`src/rtl/chimp_board_loader.sv`:
```
// Places numbers 1..N into distinct pseudo-random cells of the 8x8 chimp-test board
// and streams one write command per number to the board datapath.
module chimp_board_loader #(
   parameter logic [15:0] SEED      = 16'hACE1,
   parameter int          MIN_COUNT = 4
) (
   input  logic       clk,
   input  logic       iReset,
   input  logic       iStart,
   input  logic [4:0] iLevel,
   input  logic       iWrReady,
   output logic       oWrValid,
   output logic [2:0] oCellX,
   output logic [2:0] oCellY,
   output logic [4:0] oNum,
   output logic       oBusy,
   output logic       oDone
);

   typedef enum logic [2:0] {
      IDLE,
      PICK,
      CHECK,
      EMIT,
      DONE
   } state_t;

   state_t      state;
   state_t      state_next;
   logic [15:0] lfsr;
   logic [15:0] lfsr_next;
   logic [63:0] map;
   logic [5:0]  idx;
   logic [4:0]  num;
   logic [4:0]  count;
   logic [5:0]  level_sum;
   logic [4:0]  count_sat;

   // Cell count saturates at 31 so the probe loop always finds a free cell.
   assign level_sum = {1'b0, iLevel} + 6'(MIN_COUNT);
   assign count_sat = (level_sum > 6'd31) ? 5'd31 : level_sum[4:0];

   assign lfsr_next = {1'b0, lfsr[15:1]} ^ (lfsr[0] ? 16'hB400 : 16'h0000);

   // NOTE: sequential state uses non-blocking assignments so every register
   // samples pre-edge values regardless of process ordering.
   always_ff @(posedge clk) begin
      if (iReset) begin
         state <= IDLE;
      end else begin
         state <= state_next;
      end
   end

   // NOTE: the default assignment first keeps this combinational block latch-free.
   always_comb begin
      state_next = state;
      case (state)
         IDLE:    if (iStart) state_next = PICK;
         PICK:    state_next = CHECK;
         CHECK:   if (!map[idx]) state_next = EMIT;
         EMIT:    if (iWrReady) state_next = (num == count) ? DONE : PICK;
         DONE:    state_next = IDLE;
         default: state_next = IDLE;
      endcase
   end

   always_comb begin
      oBusy    = (state != IDLE);
      oDone    = (state == DONE);
      oWrValid = (state == EMIT);
   end

   // NOTE: the 64-bit occupancy map is plain flops, so it is reset along with
   // the rest; it is also cleared at the start of every round.
   always_ff @(posedge clk) begin
      if (iReset) begin
         lfsr   <= SEED;
         map    <= '0;
         idx    <= '0;
         num    <= '0;
         count  <= '0;
         oCellX <= '0;
         oCellY <= '0;
         oNum   <= '0;
      end else begin
         lfsr <= lfsr_next;
         case (state)
            IDLE: begin
               if (iStart) begin
                  count <= count_sat;
                  num   <= 5'd1;
                  map   <= '0;
               end
            end
            PICK: idx <= lfsr[5:0];
            CHECK: begin
               if (!map[idx]) begin
                  map[idx] <= 1'b1;
                  oCellX   <= idx[2:0];
                  oCellY   <= idx[5:3];
                  oNum     <= num;
               end else begin
                  idx <= idx + 6'd1;
               end
            end
            EMIT: begin
               if (iWrReady && (num != count)) num <= num + 5'd1;
            end
            default: ;
         endcase
      end
   end

endmodule

```
`config.mk`:
```
export PLATFORM = ihp-sg13g2
export DESIGN_NAME = chimp_board_loader
export DESIGN_NICKNAME = d
export VERILOG_FILES = /design/src/rtl/chimp_board_loader.sv
export SDC_FILE = /design/constraint.sdc
export NUM_CORES = 1
export LEC_CHECK = 0
export BUFFER_PORTS_ARGS = -buffer_cell sg13g2_buf_4
export CELL_PAD_IN_SITES_DETAIL_PLACEMENT = 1
export CELL_PAD_IN_SITES_GLOBAL_PLACEMENT = 2
export CORE_MARGIN = 20
export CORE_UTILIZATION = 42
export CTS_CLUSTER_DIAMETER = 150
export DETAILED_ROUTE_END_ITERATION = 12
export PLACE_DENSITY_LB_ADDON = 0.1
export SYNTH_ARGS = -nofsm -noshare
export SYNTH_HDL_FRONTEND = slang
export SYNTH_SLANG_ARGS = --single-unit
```
`constraint.sdc`:
```
create_clock -name clk -period 1.85 [get_ports clk]
set_clock_uncertainty 0.1 [all_clocks]
set_input_delay 0.0925 -clock clk [delete_from_list [all_inputs] [get_ports clk]]
set_output_delay 0.0925 -clock clk [all_outputs]
set_load 0.05 [all_outputs]
```
`ihp-sg13g2_excerpts/config.mk`:
```
# From ihp-sg13g2/config.mk (excerpt)
# A value set with ?= is a default, which the design's own settings replace.
export DONT_USE_CELLS += \
sg13g2_lgcp_1 \
sg13g2_sighold \
sg13g2_slgcp_1 \
sg13g2_dfrbp_2
export IO_PLACER_V ?= Metal2
export IO_PLACER_H ?= Metal3
export CORE_MARGIN ?= 17.5
export PLACE_DENSITY ?= 0.65
export MIN_ROUTING_LAYER    ?= Metal2
export MAX_ROUTING_LAYER    ?= Metal5
```
`ihp-sg13g2_excerpts/tech.lef`:
```
# From ihp-sg13g2/lef/sg13g2_tech.lef (excerpt)
LAYER Metal2
  TYPE ROUTING ;
  DIRECTION VERTICAL ;
  PITCH 0.48 ;
  WIDTH 0.20 ;
END Metal2
LAYER Metal3
  TYPE ROUTING ;
  DIRECTION HORIZONTAL ;
  PITCH 0.42 ;
  WIDTH 0.20 ;
END Metal3
LAYER Metal4
  TYPE ROUTING ;
  DIRECTION VERTICAL ;
  PITCH 0.48 ;
  WIDTH 0.20 ;
END Metal4
LAYER Metal5
  TYPE ROUTING ;
  DIRECTION HORIZONTAL ;
  PITCH 0.42 ;
  WIDTH 0.20 ;
END Metal5
# From ihp-sg13g2/lef/sg13g2_stdcell.lef (excerpt)
SITE CoreSite
  CLASS CORE ;
  SIZE 0.48 BY 3.78 ;
END CoreSite
```
`ihp-sg13g2_excerpts/setRC.tcl`:
```
# From ihp-sg13g2/setRC.tcl (excerpt)
# Resistance in kohm and capacitance in pF, per um of wire. Final timing uses extracted values instead.
set_layer_rc -layer Metal2 -resistance 2.53519E-03 -capacitance 1.69121E-04
set_layer_rc -layer Metal3 -resistance 1.54329E-03 -capacitance 1.82832E-04
set_layer_rc -layer Metal4 -resistance 6.31424E-04 -capacitance 1.66454E-04
set_layer_rc -layer Metal5 -resistance 6.84051E-04 -capacitance 8.57431E-05
set_wire_rc -signal -resistance 2.07259E-03 -capacitance 1.73072E-04
set_wire_rc -clock -resistance 2.48603E-03 -capacitance 1.44812E-04
```
`ihp-sg13g2_excerpts/cells.lib`:
```
/* Parts of the Liberty data used for synthesis and timing (excerpt, values as in the source). It
   holds, for a selection of cell families, the type with the most instances after synthesis of run
   1. Some cells of the worst setup path after layout of run 1 are included. Delay tables are given
   for some arcs of that path, cut to the rows and columns near its slews and loads. Of an arc's
   conditions, only those that set its delay on the path are kept. The other tables are samples, cut
   to their first index points. Other cells, attributes and tables are omitted. */
/* ihp-sg13g2/lib/sg13g2_stdcell_typ_1p20V_25C.lib */
library (sg13g2_stdcell_typ_1p20V_25C) {
  delay_model : table_lookup;
  capacitive_load_unit (1,pf);
  leakage_power_unit : "1pW";
  time_unit : "1ns";
  voltage_unit : "1V";
  nom_temperature : 25;
  nom_voltage : 1.2;
  operating_conditions (sg13g2_stdcell_typ_1p20V_25C) {
    process : 1;
    temperature : 25;
    voltage : 1.2;
  }
  lu_table_template (TIMING_DELAY_7x7ds1) {
    variable_1 : input_net_transition;
    variable_2 : total_output_net_capacitance;
  }
  power_lut_template (passive_POWER_7x1ds1) {
    variable_1 : input_transition_time;
  }
  cell (sg13g2_a221oi_1) {
    area : 14.5152;
    pin (Y) {
      direction : "output";
      function : "!((A1*A2)+(B1*B2)+C1)";
      max_capacitance : 0.3;
      timing () {
        related_pin : "A2";
        timing_sense : negative_unate;
        timing_type : combinational;
        when : "(A1 * B1 * !B2 * !C1)";
        cell_rise (TIMING_DELAY_7x7ds1) {
          index_1 ("0.0186, 0.0966");
          index_2 ("0.001, 0.0234");
          values ( \
            "0.118621, 0.318279", \
            "0.148888, 0.349803" \
          );
        }
      }
    }
    pin (A1) {
      direction : "input";
      capacitance : 0.00296655;
      rise_capacitance : 0.00294125;
      fall_capacitance : 0.00299185;
    }
    pin (A2) {
      direction : "input";
      capacitance : 0.00300247;
      rise_capacitance : 0.00305076;
      fall_capacitance : 0.00295419;
    }
    pin (B1) {
      direction : "input";
      capacitance : 0.00292453;
      rise_capacitance : 0.00291621;
      fall_capacitance : 0.00293285;
    }
    pin (B2) {
      direction : "input";
      capacitance : 0.00302059;
      rise_capacitance : 0.00308525;
      fall_capacitance : 0.00295594;
    }
    pin (C1) {
      direction : "input";
      capacitance : 0.0028559;
      rise_capacitance : 0.00293337;
      fall_capacitance : 0.00277843;
    }
  }
  cell (sg13g2_buf_1) {
    area : 7.2576;
    pin (X) {
      direction : "output";
      function : "A";
      max_capacitance : 0.3;
      timing () {
        related_pin : "A";
        timing_sense : positive_unate;
        timing_type : combinational;
        cell_rise (TIMING_DELAY_7x7ds1) {
          index_1 ("0.0186, 0.0966");
          index_2 ("0.001, 0.0234");
          values ( \
            "0.0497009, 0.115315", \
            "0.0829743, 0.149228" \
          );
        }
      }
    }
    pin (A) {
      direction : "input";
      capacitance : 0.00226339;
      rise_capacitance : 0.00229273;
      fall_capacitance : 0.00223405;
    }
  }
  cell (sg13g2_buf_2) {
    area : 9.072;
    pin (X) {
      direction : "output";
      function : "A";
      max_capacitance : 0.6;
      timing () {
        related_pin : "A";
        timing_sense : positive_unate;
        timing_type : combinational;
        cell_rise (TIMING_DELAY_7x7ds1) {
          index_1 ("0.0186, 0.0966, 0.174");
          index_2 ("0.001, 0.0468, 0.078");
          values ( \
            "0.0560683, 0.126202, 0.169967", \
            "0.0935084, 0.164723, 0.20844", \
            "0.117733, 0.190429, 0.234213" \
          );
        }
      }
    }
    pin (A) {
      direction : "input";
      capacitance : 0.00261926;
      rise_capacitance : 0.002663;
      fall_capacitance : 0.00257552;
    }
  }
  cell (sg13g2_dfrbpq_1) {
    area : 48.9888;
    cell_leakage_power : 510.516;
    pin (Q) {
      direction : "output";
      function : "IQ";
      max_capacitance : 0.3;
    }
    pin (CLK) {
      direction : "input";
      capacitance : 0.00276968;
      rise_capacitance : 0.00296935;
      fall_capacitance : 0.00253673;
      internal_power () {
        rise_power (passive_POWER_7x1ds1) {
          index_1 ("0.0186, 0.0966");
          values ( \
            "0.0110468, 0.0106605" \
          );
        }
      }
    }
    pin (D) {
      direction : "input";
      capacitance : 0.00141962;
      rise_capacitance : 0.00140953;
      fall_capacitance : 0.00142972;
    }
    pin (RESET_B) {
      direction : "input";
      capacitance : 0.00508666;
      rise_capacitance : 0.00509659;
      fall_capacitance : 0.00507838;
    }
    ff (IQ,IQN) {
      clear : "RESET_B'";
      clocked_on : "CLK";
      next_state : "D";
    }
  }
  cell (sg13g2_dfrbpq_2) {
    area : 50.8032;
    pin (Q) {
      direction : "output";
      function : "IQ";
      max_capacitance : 0.6;
      timing () {
        related_pin : "CLK";
        timing_sense : non_unate;
        timing_type : rising_edge;
        cell_rise (TIMING_DELAY_7x7ds1) {
          index_1 ("0.0186, 0.0966");
          index_2 ("0.001, 0.0468, 0.078");
          values ( \
            "0.167479, 0.239245, 0.282804", \
            "0.205028, 0.276785, 0.320311" \
          );
        }
      }
    }
    pin (CLK) {
      direction : "input";
      capacitance : 0.00277906;
      rise_capacitance : 0.00297907;
      fall_capacitance : 0.00254571;
    }
    pin (D) {
      direction : "input";
      capacitance : 0.00142328;
      rise_capacitance : 0.00141333;
      fall_capacitance : 0.00143324;
    }
    pin (RESET_B) {
      direction : "input";
      capacitance : 0.00513072;
      rise_capacitance : 0.00514108;
      fall_capacitance : 0.00512209;
    }
    ff (IQ,IQN) {
      clear : "RESET_B'";
      clocked_on : "CLK";
      next_state : "D";
    }
  }
  cell (sg13g2_mux2_1) {
    area : 18.144;
    pin (X) {
      direction : "output";
      function : "(!S*A0)+(S*A1)";
      max_capacitance : 0.3;
      timing () {
        related_pin : "S";
        timing_sense : negative_unate;
        timing_type : combinational;
        when : "(A0 * !A1)";
        cell_fall (TIMING_DELAY_7x7ds1) {
          index_1 ("0.0186, 0.0966");
          index_2 ("0.001, 0.0234");
          values ( \
            "0.138607, 0.204684", \
            "0.171992, 0.237997" \
          );
        }
      }
    }
    pin (A0) {
      direction : "input";
      capacitance : 0.00278055;
      rise_capacitance : 0.00282301;
      fall_capacitance : 0.00273808;
    }
    pin (A1) {
      direction : "input";
      capacitance : 0.00288461;
      rise_capacitance : 0.0029269;
      fall_capacitance : 0.00284232;
    }
    pin (S) {
      direction : "input";
      capacitance : 0.00505031;
      rise_capacitance : 0.00509659;
      fall_capacitance : 0.00500403;
    }
  }
  cell (sg13g2_nand2_1) {
    area : 7.2576;
    cell_leakage_power : 81.2456;
    pin (Y) {
      direction : "output";
      function : "!(A*B)";
      max_capacitance : 0.3;
    }
    pin (A) {
      direction : "input";
      capacitance : 0.00288593;
      rise_capacitance : 0.00292764;
      fall_capacitance : 0.00284422;
    }
    pin (B) {
      direction : "input";
      capacitance : 0.00297812;
      rise_capacitance : 0.00309603;
      fall_capacitance : 0.0028602;
    }
  }
  cell (sg13g2_nand3_1) {
    area : 9.072;
    pin (Y) {
      direction : "output";
      function : "!(A*B*C)";
      max_capacitance : 0.3;
      timing () {
        related_pin : "C";
        timing_sense : negative_unate;
        timing_type : combinational;
        cell_fall (TIMING_DELAY_7x7ds1) {
          index_1 ("0.0186, 0.0966, 0.174");
          index_2 ("0.001, 0.0234");
          values ( \
            "0.0571511, 0.192513", \
            "0.0828929, 0.223763", \
            "0.099889, 0.250183" \
          );
        }
      }
    }
    pin (A) {
      direction : "input";
      capacitance : 0.00287977;
      rise_capacitance : 0.00291574;
      fall_capacitance : 0.0028438;
    }
    pin (B) {
      direction : "input";
      capacitance : 0.00300949;
      rise_capacitance : 0.00311491;
      fall_capacitance : 0.00290407;
    }
    pin (C) {
      direction : "input";
      capacitance : 0.00297917;
      rise_capacitance : 0.00310025;
      fall_capacitance : 0.00285809;
    }
  }
  cell (sg13g2_nor2_2) {
    area : 10.8864;
    pin (Y) {
      direction : "output";
      function : "!(A+B)";
      max_capacitance : 0.3;
      timing () {
        related_pin : "A";
        timing_sense : negative_unate;
        timing_type : combinational;
        cell_rise (TIMING_DELAY_7x7ds1) {
          index_1 ("0.0186, 0.0966");
          index_2 ("0.001, 0.0234, 0.039");
          values ( \
            "0.0393946, 0.106203, 0.15156", \
            "0.0627281, 0.136898, 0.183051" \
          );
        }
      }
    }
    pin (A) {
      direction : "input";
      capacitance : 0.00580332;
      rise_capacitance : 0.0057576;
      fall_capacitance : 0.00584904;
    }
    pin (B) {
      direction : "input";
      capacitance : 0.00560432;
      rise_capacitance : 0.00575112;
      fall_capacitance : 0.00545751;
    }
  }
  cell (sg13g2_o21ai_1) {
    area : 9.072;
    cell_leakage_power : 126.64;
    pin (Y) {
      direction : "output";
      function : "!((A1+A2)*B1)";
      max_capacitance : 0.3;
    }
    pin (A1) {
      direction : "input";
      capacitance : 0.00337155;
      rise_capacitance : 0.00346418;
      fall_capacitance : 0.00327892;
    }
    pin (A2) {
      direction : "input";
      capacitance : 0.0033406;
      rise_capacitance : 0.00352754;
      fall_capacitance : 0.00315366;
    }
    pin (B1) {
      direction : "input";
      capacitance : 0.00320963;
      rise_capacitance : 0.00329962;
      fall_capacitance : 0.00311964;
    }
  }
}
```
The excerpt's cells in the synthesized netlist of run 1 --
Cells by type:
- dfrbpq_1 | count 110, area 5388.8 um^2
- nand2_1 | count 90, area 653.2 um^2
- o21ai_1 | count 85, area 771.1 um^2
- buf_1 | count 32, area 232.2 um^2
- mux2_1 | count 28, area 508.0 um^2
- nand3_1 | count 14, area 127.0 um^2
- buf_2 | count 10, area 90.7 um^2
- a221oi_1 | count 9, area 130.6 um^2
- nor2_2 | count 1, area 10.9 um^2
- other types (26) | count 209, area 2211.6 um^2
- all cells | count 588, area 10124.2 um^2

Cell delays on the worst setup path of the routed design of run 1 --
With extracted wires. A load is pins plus wire; the timer also models wire resistance, so a delay can differ from the table's value at that load.
Launch: kind register -> register, clock arrival at the launching flip-flop 0.2996 ns
Arc by arc:
- dfrbpq_2 | pins CLK->Q, edges rise->rise, wire delay to the input 0.0000 ns, input transition 0.0308 ns, load capacitance 0.0289 pF, cell delay 0.2169 ns
- buf_8 | pins A->X, edges rise->rise, wire delay to the input 0.0004 ns, input transition 0.0698 ns, load capacitance 0.0495 pF, cell delay 0.0997 ns
- buf_1 | pins A->X, edges rise->rise, wire delay to the input 0.0005 ns, input transition 0.0384 ns, load capacitance 0.0122 pF, cell delay 0.0911 ns
- mux2_1 | pins S->X, edges rise->fall, wire delay to the input 0.0002 ns, input transition 0.0583 ns, load capacitance 0.0079 pF, cell delay 0.1760 ns
- nor2_1 | pins B->Y, edges fall->rise, wire delay to the input 0.0001 ns, input transition 0.0477 ns, load capacitance 0.0038 pF, cell delay 0.0611 ns
- nor4_1 | pins A->Y, edges rise->fall, wire delay to the input 0.0000 ns, input transition 0.0546 ns, load capacitance 0.0051 pF, cell delay 0.0564 ns
- a221oi_1 | pins A2->Y, edges fall->rise, wire delay to the input 0.0000 ns, input transition 0.0414 ns, load capacitance 0.0073 pF, cell delay 0.1841 ns
- buf_2 | pins A->X, edges rise->rise, wire delay to the input 0.0001 ns, input transition 0.1568 ns, load capacitance 0.0112 pF, cell delay 0.1285 ns
- nand3_1 | pins C->Y, edges rise->fall, wire delay to the input 0.0002 ns, input transition 0.0392 ns, load capacitance 0.0099 pF, cell delay 0.1181 ns
- buf_1 | pins A->X, edges fall->fall, wire delay to the input 0.0001 ns, input transition 0.1062 ns, load capacitance 0.0079 pF, cell delay 0.1053 ns
- nor2_2 | pins A->Y, edges fall->rise, wire delay to the input 0.0001 ns, input transition 0.0356 ns, load capacitance 0.0110 pF, cell delay 0.0749 ns
- buf_2 | pins A->X, edges rise->rise, wire delay to the input 0.0002 ns, input transition 0.0762 ns, load capacitance 0.0176 pF, cell delay 0.1093 ns
- buf_8 | pins A->X, edges rise->rise, wire delay to the input 0.0003 ns, input transition 0.0476 ns, load capacitance 0.0534 pF, cell delay 0.0900 ns
- mux2_1 | pins S->X, edges rise->fall, wire delay to the input 0.0004 ns, input transition 0.0393 ns, load capacitance 0.0045 pF, cell delay 0.1578 ns
At the end point: arrival time 1.9714 ns, required time 1.9340 ns, slack -0.0373 ns

==> metrics.csv, run 1 <==
stage;metric;value;unit
cts;number of CTS-inserted buffers;17;
cts;Max H-tree Level;4;
sta;Worst Setup Slack, final;-37.30;ps
synth;Synth Instances;588;
placement;HPWL Detailed;15590;microns
drt;Routed Metal2 length;11070;microns
setup_path;largest fanout on the critical path;8;
synth;area of the mapped netlist;0.01012;sq mm
sta;worst hold margin;160.6;ps
sta;Period minus WS final;1887;ps
cells_and_area;area delta synth->final;24.23;%
drt;first-pass iteration count of the detailed router;4;
setup_path;critical path class;reg2reg;
drt;Routed Antenna Nets;0;
floorplanning;io pins;23;
pwr;Leakage;679.0;nW
flow_run;total of max-cap violations;0;
setup_path;Data arrival, critical path;1970;ps
cells_and_area;most frequent cells in the layout;110 x tiehi, 107 x dfrbpq_1, 88 x nand2_1;
sta;Worst Tran Pin Value;342.4;ps
sta;Fin. Hold Viols;0;
drt;DR WL Metal4;531;microns
setup_path;Startpoint Class;flip-flop;
global_routing;largest net degree at the start of global routing;17;
cells_and_area;Layout Nets;798;
global_routing;grt ovf;0;
cts;clk buf depth;2;
drt;final wirelength;20760;microns
placement;pre-CTS setup slack;-115.7;ps
drt;# DRC;0;
cts;clk sinks;110;
status;status;finished, violations left;
setup_path;WP data required;1930;ps
hold_path;worst min-delay path class;reg2reg;
cts;clock tree from TritonCTS;built;
pwr;Max VDD drop;9739;uV
cts;worst skew pair latency;300;ps
sta;crit share post-route;102.0;%
floorplanning;die area;0.03813;sq mm
cells_and_area;share of cells above drive strength 1;10.01;%
cells_and_area;ant diodes;0;
placement;final weighted congestion in routability-driven placement;0.5058;
sta;Final setup viols;39;
cts;Root Driver;buf_8;
sta;setup_tns;-836.6;ps
placement;DP Area;0.01140;sq mm
synth;Synth area leader;dfrbpq_1;
synth;Mean Syn Cell Area;17.22;sq um
sta;max-fanout violation count;1;
drt;Metal3 Wirelength;9160;microns
floorplanning;Core Box Area;0.02344;sq mm
synth;sequential fraction of the synthesis area;53.23;%
drt;drt wl/cell;26.32;microns
global_routing;Total GRT Usage;7.473;%
cts;clk slew on worst S/H paths;30;ps
cells_and_area;Fill cells;1544;
sta;Slew Limit Fails;0;
cells_and_area;commonest non-fill, non-tap cell in the layout;tiehi;
floorplanning;Die W;195.3;microns
drt;initial DRC count;232;
drt;Vias;4515;
floorplanning;tap cells;0;
placement;IO Port Bufs;22;
floorplanning;initial cell density of the core;43.19;%
synth;share of the synthesized area in the top cell type;53.23;%
global_routing;initial antenna violation count;0;
sta;fmax;529.9;MHz
pwr;power per cell area;465.9;mW/mm^2
sta;RSZ-0062 raised after global routing;true;
global_routing;number of global-route vias before repair;4833;
synth;Yosys cell types;35;
global_routing;first-pass GRT wire length;32690;microns
cells_and_area;design area;0.01258;sq mm
floorplanning;Rows;40;
floorplanning;die height;195.3;microns
setup_path;CP endpoint kind;flip-flop;
synth;Yosys Warn Count;1;
sta;Worst slew margin;86.34;%
synth;synth top area cells;dfrbpq_1 53%, o21ai_1 7.6%, nand2_1 6.5%;
status;failing checks;fanout limit, setup timing;
synth;Yosys reg bits;110;
drt;via/cell ratio;5.722;
## timing repair
item	CTS	global route
setup buffers	7	7
setup endpoints to repair	69	82
gates resized for setup	10	16
hold endpoints to repair	10	0
gates cloned	0	0
pin swaps	5	13
hold buffers	10	0
## cell usage after synthesis (all sizes together)
| master | instances |
|---|---|
| a21o | 5 |
| a21oi | 12 |
| and3 | 5 |
| nor2 | 48 |
| mux2 | 28 |
| nand2b | 17 |
| or3 | 5 |
| or4 | 5 |
| xor2 | 5 |
| nand4 | 6 |
| dfrbpq | 110 |
| and4 | 1 |
| and2 | 6 |
| o21ai | 85 |
| nand2 | 91 |
| buf | 53 |
| mux4 | 5 |
| nand3b | 5 |
| xnor2 | 3 |
| or2 | 10 |
| a221oi | 9 |
| a22oi | 3 |
| nor3 | 12 |
| nand3 | 14 |
| nor2b | 26 |
| tiehi | 1 |
| inv | 12 |
| nor4 | 6 |
## stage by stage
step           cells  util [%]  power, W
2_1_floorplan    697         -  0.003682
6_report         789     53.65  0.005860
3_5_place_dp     746     48.64  0.003825
4_1_cts          782     52.95  0.005833
3_3_place_gp     745     48.61  0.003816
5_1_grt          789     53.65  0.006043
## report_power, final
group,internal (W),switching [W],total [W]
clock network,0.00130,0.000677,0.00198
logic,0.000264,0.000309,0.000573
registers,0.00328,0.0000334,0.00331
## registers in the layout, summed over array words and instances, names as in the netlist, 5 cells and up
| signal | flops |
|---|---|
| map | 64 |
| lfsr | 16 |
| idx | 6 |
| count | 5 |
| num | 5 |
| oNum | 5 |
## path summary, 6_finish.rpt
kind                              start        end  slack, ps  cells after the start
worst min register to register  lfsr[9]    lfsr[8]        160                      1
worst max-delay path             idx[1]  oCellY[2]        -40                     13
worst min-delay path            lfsr[9]    lfsr[8]        160                      1
worst max register to register   idx[1]  oCellY[2]        -40                     13
## worst max-delay path: stages, from the launching register on
cell	delay (ps)
dfrbpq_2	220
buf_8	100
buf_1	90
mux2_1	180
nor2_1	60
nor4_1	60
a221oi_1	180
buf_2	130
nand3_1	120
buf_1	110
nor2_2	70
buf_2	110
buf_8	90
mux2_1	160
## routing by layer
layer   share of wire (%)  global-route usage [%]
Metal2                 53                   18.44
Metal3                 44                   12.13
Metal5                  0                       0
Metal4                2.6                       0
## area by class of cell
type / instances / area [sq um] / share of cell area [%]
repair buffers: 126 / 1397 / 11.11
multi-input cells: 412 / 4155 / 33.04
flip-flops and latches: 110 / 5394 / 42.89
clock inverters: 2 / 10.89 / 0.08656
tie cells: 110 / 798.3 / 6.347
clock buffers: 17 / 749.3 / 5.958
inverters: 12 / 72.58 / 0.5770
## kinds of logic after synthesis
family / Yosys count / synth area share (%)
AND/OR/NAND/NOR: 257 / 21.74
flip-flops: 110 / 53.23
AO/OA/AOI/OAI: 114 / 10.93
XOR/XNOR: 8 / 1.147
multiplexers: 33 / 6.900
other: 1 / 0.07169
buffers and inverters: 65 / 5.986
No activity file was read; power rests on OpenSTA's default activity.
==> run 2: changes to the inputs <==
--- a/config.mk
+++ b/config.mk
@@ -5,11 +5,12 @@
 export SDC_FILE = /design/constraint.sdc
 export NUM_CORES = 1
 export LEC_CHECK = 0
+export ABC_AREA = 1
 export BUFFER_PORTS_ARGS = -buffer_cell sg13g2_buf_4
 export CELL_PAD_IN_SITES_DETAIL_PLACEMENT = 1
 export CELL_PAD_IN_SITES_GLOBAL_PLACEMENT = 2
 export CORE_MARGIN = 20
-export CORE_UTILIZATION = 42
+export CORE_UTILIZATION = 43
 export CTS_CLUSTER_DIAMETER = 150
 export DETAILED_ROUTE_END_ITERATION = 12
 export PLACE_DENSITY_LB_ADDON = 0.1
==> metrics.csv, run 2 <==
stage;metric;value;unit;change
drt;DR WL Metal4;494;microns;-7.0%
drt;initial DRC count;240;;+3.4%
global_routing;largest net degree at the start of global routing;17;;unchanged
synth;top cells by count, synth;127 x nand2_1, 110 x dfrbpq_1, 107 x a21oi_1;;
synth;Yosys Warn Count;1;;unchanged
cells_and_area;Largest regs;map x64, lfsr x16, idx x6;;
cells_and_area;Reg with most FFs;map;;
floorplanning;die area;0.04203;sq mm;+10%
global_routing;first-pass GRT wire length;37590;microns;+15%
cts;worst skew pair latency;300;ps;about the same
drt;Routed Metal2 length;13720;microns;+24%
pwr;sw power;0.001822;W;+79%
cells_and_area;share of cells above drive strength 1;29.94;%;+20 points
cells_and_area;max reg flops;64;;unchanged
flow_run;total of max-cap violations;0;;unchanged
cts;clk sinks;110;;unchanged
cts;clk slew on worst S/H paths;30;ps;about the same
sta;max-fanout violation count;1;;unchanged
drt;Metal3 Wirelength;9856;microns;+7.6%
status;failing checks;fanout limit;;
pwr;Int Power;0.005429;W;+12%
pwr;Gate power share;25.0;%;+15 points
synth;top_reg_cell synth;dfrbpq_1;;
floorplanning;initial cell density of the core;44.79;%;+1.6 points
setup_path;CP endpoint kind;flip-flop;;
sta;Slew Limit Fails;0;;unchanged
sta;Final setup viols;0;;-100%
global_routing;Metal4 Use GR;0.3160;%;+0.32 points
drt;# DRC;0;;unchanged
setup_path;Data arrival, critical path;1860;ps;-110 ps
synth;Yosys reg bits;110;;unchanged
global_routing;Metal3 Track Usage GR;11.61;%;-0.52 points
global_routing;gr busiest metal;Metal2;;
floorplanning;Rows;42;;+5.0%
hold_path;hold wc startpoint;lfsr[9];;
drt;via/cell ratio;5.589;;-2.3%
hold_path;worst min-delay path class;reg2reg;;
setup_path;reg2reg setup slack;70;ps;+110 ps
sta;crit share post-route;96.25;%;-5.8 points
sta;Fin. Hold Viols;0;;unchanged
pwr;Max VDD drop;26870;uV;+180%
drt;Vias;5321;;+18%
pwr;Reg power frac;47.6;%;-8.9 points
synth;Synth Instances;701;;+19%
placement;IO Port Bufs;22;;unchanged
placement;Placed Cells;904;;+21%
synth;share of the synthesized area in the top cell type;46.03;%;-7.2 points
floorplanning;die height;205.0;microns;+5.0%
cells_and_area;ant diodes;0;;unchanged
setup_path;Worst R2R End;oCellX[2];;
drt;Routed Antenna Nets;0;;unchanged
pwr;Net Sw Frac;25.12;%;+7.7 points
synth;area of the mapped netlist;0.01171;sq mm;+16%
setup_path;critical path class;reg2reg;;
cells_and_area;Post-Layout Cell Count;952;;+21%
floorplanning;Core Box Area;0.02614;sq mm;+12%
setup_path;reg-to-reg startpoint;idx[2];;
setup_path;Startpoint Class;flip-flop;;
cells_and_area;design area;0.01462;sq mm;+16%
floorplanning;tap cells;0;;unchanged
cts;Max H-tree Level;4;;unchanged
cells_and_area;Layout Nets;961;;+20%
setup_path;largest fanout on the critical path;7;;-1
sta;Worst slew margin;90.00;%;+3.7 points
cts;number of CTS-inserted buffers;17;;unchanged
sta;Period minus WS final;1781;ps;-106.7 ps
drt;first-pass iteration count of the detailed router;4;;unchanged
cts;Root Driver;buf_8;;
status;status;finished, violations left;;
synth;Yosys cell types;29;;-17%
global_routing;number of global-route vias before repair;5766;;+19%
sta;fmax;561.6;MHz;+6.0%
sta;Worst Tran Pin Value;250.8;ps;-91.60 ps
synth;Mean Syn Cell Area;16.70;sq um;-3.0%
cells_and_area;most frequent cells in the layout;110 x tiehi, 107 x dfrbpq_1, 104 x a21oi_1;;
global_routing;Metal2 Resource Use GR;19.91;%;+1.5 points
cells_and_area;area delta synth->final;24.84;%;
global_routing;Total GRT Usage;7.716;%;+0.24 points
pwr;Power, Total;0.007252;W;+24%
cells_and_area;Fill cells;1734;;+12%
synth;sequential fraction of the synthesis area;46.03;%;-7.2 points
synth;top-count cell post-synth;nand2_1;;
setup_path;WP data required;1930;ps;about the same
sta;setup_tns;0;ps;+836.6 ps
drt;final wirelength;24080;microns;+16%
setup_path;Register-to-Register Path Depth;17;;+4
cts;clk buf depth;2;;unchanged
floorplanning;io pins;23;;unchanged
global_routing;grt ovf;0;;unchanged
placement;HPWL Detailed;18220;microns;+17%
hold_path;Worst Hold Path EP;lfsr[8];;
cells_and_area;commonest non-fill, non-tap cell in the layout;tiehi;;
placement;DP Area;0.01303;sq mm;+14%
sta;RSZ-0062 raised after global routing;true;;
pwr;Clock Power Share;27.4;%;-6.3 points
cts;clock tree from TritonCTS;built;;
pwr;power per cell area;496.1;mW/mm^2;+6.5%
placement;final weighted congestion in routability-driven placement;0.4877;;-3.6%
synth;Synth area leader;dfrbpq_1;;
global_routing;initial antenna violation count;0;;unchanged
drt;drt wl/cell;25.29;microns;-3.9%
synth;synth top area cells;dfrbpq_1 46%, a21oi_1 8.3%, nand2_1 7.9%;;
pwr;Leakage;728.6;nW;+7.3%
floorplanning;Die W;205.0;microns;+5.0%
hold_path;Hold Path Stages;1;;unchanged
-- run 2: changes by cell type after synthesis, moves of 11 or more --
| cell | change |
|---|---|
| nor2b_1 | -14 |
| a21oi_1 | +95 |
| o21ai_1 | -73 |
| mux2_1 | -28 |
| nand2_2 | +27 |
| a21oi_2 | +50 |
| nor2_2 | +11 |
| inv_1 | +14 |
| nand2_1 | +37 |
| nor3_2 | +50 |
| buf_1 | -19 |
| nor3_1 | +25 |
-- run 2: layout make-up --
cell class | instances | area (sq um) | area share [%]
timing repair buffer | 172 | 2146 | 14.68
sequential | 110 | 5394 | 36.90
multi-input combinational | 514 | 5351 | 36.61
tie | 110 | 798.3 | 5.462
clock inverter | 2 | 10.89 | 0.07448
inverter | 27 | 166.9 | 1.142
clock buffer | 17 | 749.3 | 5.127
-- run 2: per-stage QoR --
stage / hold slack, ps / utilization [%] / setup WS, ps
final: 156.4 / 55.92 / 69.36
after global routing: 162.4 / 55.92 / -67.35
after CTS: 152.6 / 54.25 / 0.06462
after detailed placement: 148.9 / 49.83 / -164.8
after global placement: 148.3 / 49.83 / -70.33
after floorplan: 126.4 / - / 224.3
-- run 2: worst max-delay path by stage --
stage	start	end	slack, ps	cells after the start
5_1_grt	idx[2]	map[22]	-70	17
3_5_place_dp	idx[2]	map[0]	-160	15
2_1_floorplan	idx[2]	oNum[0]	220	18
3_3_place_gp	idx[2]	oCellX[1]	-70	16
6_report	idx[2]	oCellX[2]	70	17
4_1_cts	idx[0]	map[3]	0.06	18
-- run 2: power by group through the flow --
stage                     combinational (W)  clock (W)  sequential [W]
after floorplan                     0.00122          0         0.00346
after global placement              0.00154          0         0.00348
after detailed placement            0.00157          0         0.00348
after CTS                           0.00167    0.00204         0.00345
after global routing                0.00198    0.00211         0.00346
final                               0.00181    0.00199         0.00345
-- run 2: logic make-up (layout without fill, tap and decap cells) --
kind of cell / after synthesis / in the layout / share of synthesized area, %
AOI/OAI and AO/OA: 171 / 171 / 15.60
xor gates and xnor gates: 7 / 7 / 0.8678
DFF: 110 / 110 / 46.03
and+or+nand+nor: 336 / 336 / 27.32
buffers and inverters: 76 / 218 / 10.12
other: 1 / 110 / 0.06199
-- run 2: worst max-delay path: stages, from the launching register on --
cell and delay [ps]:
dfrbpq_2 270, inv_8 50, nor2b_2 100, buf_8 90, nand2_1 50, nand2_2 60
nor2_2 60, nand2_1 70, nand2_1 60, nand2_2 60, nor2_2 80, nand2_2 80
nor2_2 80, buf_8 110, buf_2 100, buf_4 110, nand2_2 50, a21oi_2 60
-- run 2: per-layer routing --
metal	vias up	part of all wire, %
Metal1	2835	-
Metal2	2421	57
Metal3	63	41
Metal4	2	2.1
Metal5	-	0.012
-- run 2: repair_timing --
item | in CTS | in global routing
pin swaps | 15 | 19
endpoints found under the setup margin | 83 | 84
endpoints found under the hold margin | 15 | 0
setup buffers | 10 | 11
hold buffers | 10 | 0
gates resized for setup | 32 | 51
==> run 3: changes to the inputs <==
--- a/config.mk
+++ b/config.mk
@@ -14,6 +14,7 @@
 export CTS_CLUSTER_DIAMETER = 150
 export DETAILED_ROUTE_END_ITERATION = 12
 export PLACE_DENSITY_LB_ADDON = 0.1
+export SETUP_SLACK_MARGIN = 0.1
 export SYNTH_ARGS = -nofsm -noshare
 export SYNTH_HDL_FRONTEND = slang
 export SYNTH_SLANG_ARGS = --single-unit
==> metrics.csv, run 3 (synthesized netlist as in run 2, its figures left out) <==
stage;metric;value;unit;change
placement;HPWL Detailed;18220;microns;unchanged
pwr;sw power;0.001902;W;+4.4%
sta;worst hold margin;157.4;ps;+1.014 ps
placement;IO Port Bufs;22;;unchanged
global_routing;number of global-route vias before repair;5833;;+1.2%
cts;clk sinks;110;;unchanged
placement;DP Area;0.01303;sq mm;unchanged
sta;Worst Tran Pin Value;266.3;ps;+15.45 ps
setup_path;Startpoint Class;flip-flop;;
placement;Placed Cells;904;;unchanged
status;failing checks;fanout limit;;
cts;clock tree from TritonCTS;built;;
cts;clk buf depth;2;;unchanged
cells_and_area;design area;0.01517;sq mm;+3.8%
setup_path;Max stage delay on crit path;270;ps;about the same
cells_and_area;register area;0.005394;sq mm;unchanged
sta;Period minus WS final;1845;ps;+63.98 ps
drt;Metal3 Wirelength;10090;microns;+2.3%
pwr;Clock Power Share;26.7;%;-0.7 points
cts;worst skew pair latency;300;ps;about the same
setup_path;Data arrival, critical path;1920;ps;+60 ps
setup_path;Slowest-stage cell, CP;dfrbpq_2;;
pwr;Reg power frac;46.3;%;-1.3 points
global_routing;initial antenna violation count;0;;unchanged
cells_and_area;Layout Utilization;58.03;%;+2.1 points
cells_and_area;Multi-input gate area;0.005558;sq mm;+3.9%
drt;Routed Antenna Nets;0;;unchanged
drt;initial DRC count;194;;-19%
cells_and_area;Reg with most FFs;map;;
cts;number of CTS-inserted buffers;17;;unchanged
setup_path;crit-path cells;inv_8 > nor2b_2 > buf_8 > nand2_2 > nand2_2 > nor2_2 > nand2_2 > nand2_2 > nand2_2 > nor2_2 > nand2_2 > nor2_2 > buf_2 > buf_8 > buf_16 > a21oi_1 > nor3_2;;
cts;clk slew on worst S/H paths;30;ps;about the same
drt;# DRC;0;;unchanged
pwr;Int Power;0.005557;W;+2.3%
setup_path;WP buf/inv;5;;unchanged
global_routing;first-pass GRT wire length;38170;microns;+1.5%
floorplanning;initial cell density of the core;44.79;%;unchanged
floorplanning;die height;205.0;microns;unchanged
pwr;power per cell area;491.8;mW/mm^2;-0.87%
sta;Fin. Hold Viols;0;;unchanged
sta;RSZ-0062 raised after global routing;true;;
pwr;Leakage;699.7;nW;-4.0%
floorplanning;tap cells;0;;unchanged
placement;final weighted congestion in routability-driven placement;0.4877;;unchanged
drt;DR WL Metal4;443;microns;-10%
cells_and_area;Post-Layout Cell Count;969;;+1.8%
cells_and_area;max reg flops;64;;unchanged
setup_path;crit-path most repeated cell;nand2_2;;
floorplanning;Core Box Area;0.02614;sq mm;unchanged
drt;first-pass iteration count of the detailed router;4;;unchanged
flow_run;total of max-cap violations;0;;unchanged
sta;Final setup viols;0;;unchanged
pwr;Gate power share;27.0;%;+2.0 points
setup_path;largest fanout on the critical path;8;;+1
cells_and_area;commonest non-fill, non-tap cell in the layout;tiehi;;
pwr;Net Sw Frac;25.50;%;+0.38 points
floorplanning;io pins;23;;unchanged
pwr;Max VDD drop;27070;uV;+0.73%
sta;max-fanout violation count;1;;unchanged
drt;drt wl/cell;25.80;microns;+2.0%
sta;Worst slew margin;89.38;%;-0.62 points
floorplanning;Rows;42;;unchanged
hold_path;worst min-delay path class;reg2reg;;
cells_and_area;most frequent cells in the layout;110 x tiehi, 107 x dfrbpq_1, 103 x buf_1;;
cells_and_area;ant diodes;0;;unchanged
setup_path;cell family with most CP delay;simple AND/OR/NAND/NOR gates;;
global_routing;largest net degree at the start of global routing;17;;unchanged
cells_and_area;Layout Nets;978;;+1.8%
sta;crit share post-route;99.71;%;+3.5 points
cells_and_area;share of cells above drive strength 1;34.06;%;+4.1 points
setup_path;CP endpoint kind;flip-flop;;
sta;Slew Limit Fails;0;;unchanged
global_routing;grt ovf;0;;unchanged
drt;via/cell ratio;5.634;;+0.79%
setup_path;critical path class;reg2reg;;
floorplanning;die area;0.04203;sq mm;unchanged
cells_and_area;Largest regs;map x64, lfsr x16, idx x6;;
drt;final wirelength;25000;microns;+3.8%
global_routing;Total GRT Usage;7.839;%;+0.12 points
floorplanning;Die W;205.0;microns;unchanged
pwr;Power, Total;0.007460;W;+2.9%
cells_and_area;area delta synth->final;29.55;%;
cts;Root Driver;buf_8;;
cts;Max H-tree Level;4;;unchanged
status;status;finished, violations left;;
drt;Vias;5459;;+2.6%
drt;Routed Metal2 length;14460;microns;+5.4%
cells_and_area;Fill cells;1722;;-0.69%
setup_path;WP data required;1920;ps;about the same
sta;fmax;542.1;MHz;-3.5%
[run 3: changes by cell type in the layout (fill, tap and decap cells not counted), sizes merged]
cell	change
buf	+17
[run 3: final cells by class]
type / count / share of cell area [%]
Inverter: 27 / 1.100
Timing Repair Buffer: 189 / 16.42
Multi-Input combinational cell: 514 / 36.64
Tie cell: 110 / 5.263
Clock buffer: 17 / 4.940
Sequential cell: 110 / 35.56
Clock inverter: 2 / 0.07177
[run 3: repair_timing]
action | 4_1_cts | 5_1_grt
hold buffers | 10 | 0
pin swaps | 26 | 39
endpoints found under the hold margin | 15 | 0
resized for setup | 57 | 83
setup endpoints to repair | 84 | 84
setup buffers | 21 | 15
[run 3: per-layer routing]
layer | up-vias | track usage [%] | part of all wire, %
Metal1 | 2869 | - | -
Metal2 | 2530 | 20.34 | 58
Metal3 | 58 | 11.65 | 40
Metal4 | 2 | 0.3898 | 1.8
Metal5 | - | 0 | 0.028
[run 3: path summary, 6_finish.rpt]
check,depth (start not counted),slack (ps),to,startpoint
setup / recovery,17,5,map[9],idx[2]
hold / removal,1,160,lfsr[8],lfsr[9]
setup reg to reg,17,5,map[9],idx[2]
hold reg to reg,1,160,lfsr[8],lfsr[9]
[run 3: power by group through the flow]
stage | sequential, W | combinational, W | clock, W
floorplan | 0.00346 | 0.00122 | 0
global placement | 0.00348 | 0.00154 | 0
detailed placement | 0.00348 | 0.00157 | 0
CTS | 0.00345 | 0.00178 | 0.00204
global route | 0.00346 | 0.00218 | 0.00211
finish | 0.00345 | 0.00201 | 0.00200
[run 3: metrics by stage]
| stage | TNS (ps) | setup slack (ps) |
|---|---|---|
| 3_3_place_gp | -3428 | -70.33 |
| 4_1_cts | 0 | 24.63 |
| 5_1_grt | -8232 | -142.6 |
| 3_5_place_dp | -8780 | -164.8 |
| 2_1_floorplan | 0 | 224.3 |
| 6_report | 0 | 5.382 |
[run 3: worst reg2reg max path: cells and delay by family, from the launching register on]
family	cells	stage delay (ps)
AOI/OAI and AO/OA	1	40
buffers and inverters	5	440
DFF	1	270
and+or+nand+nor	11	860
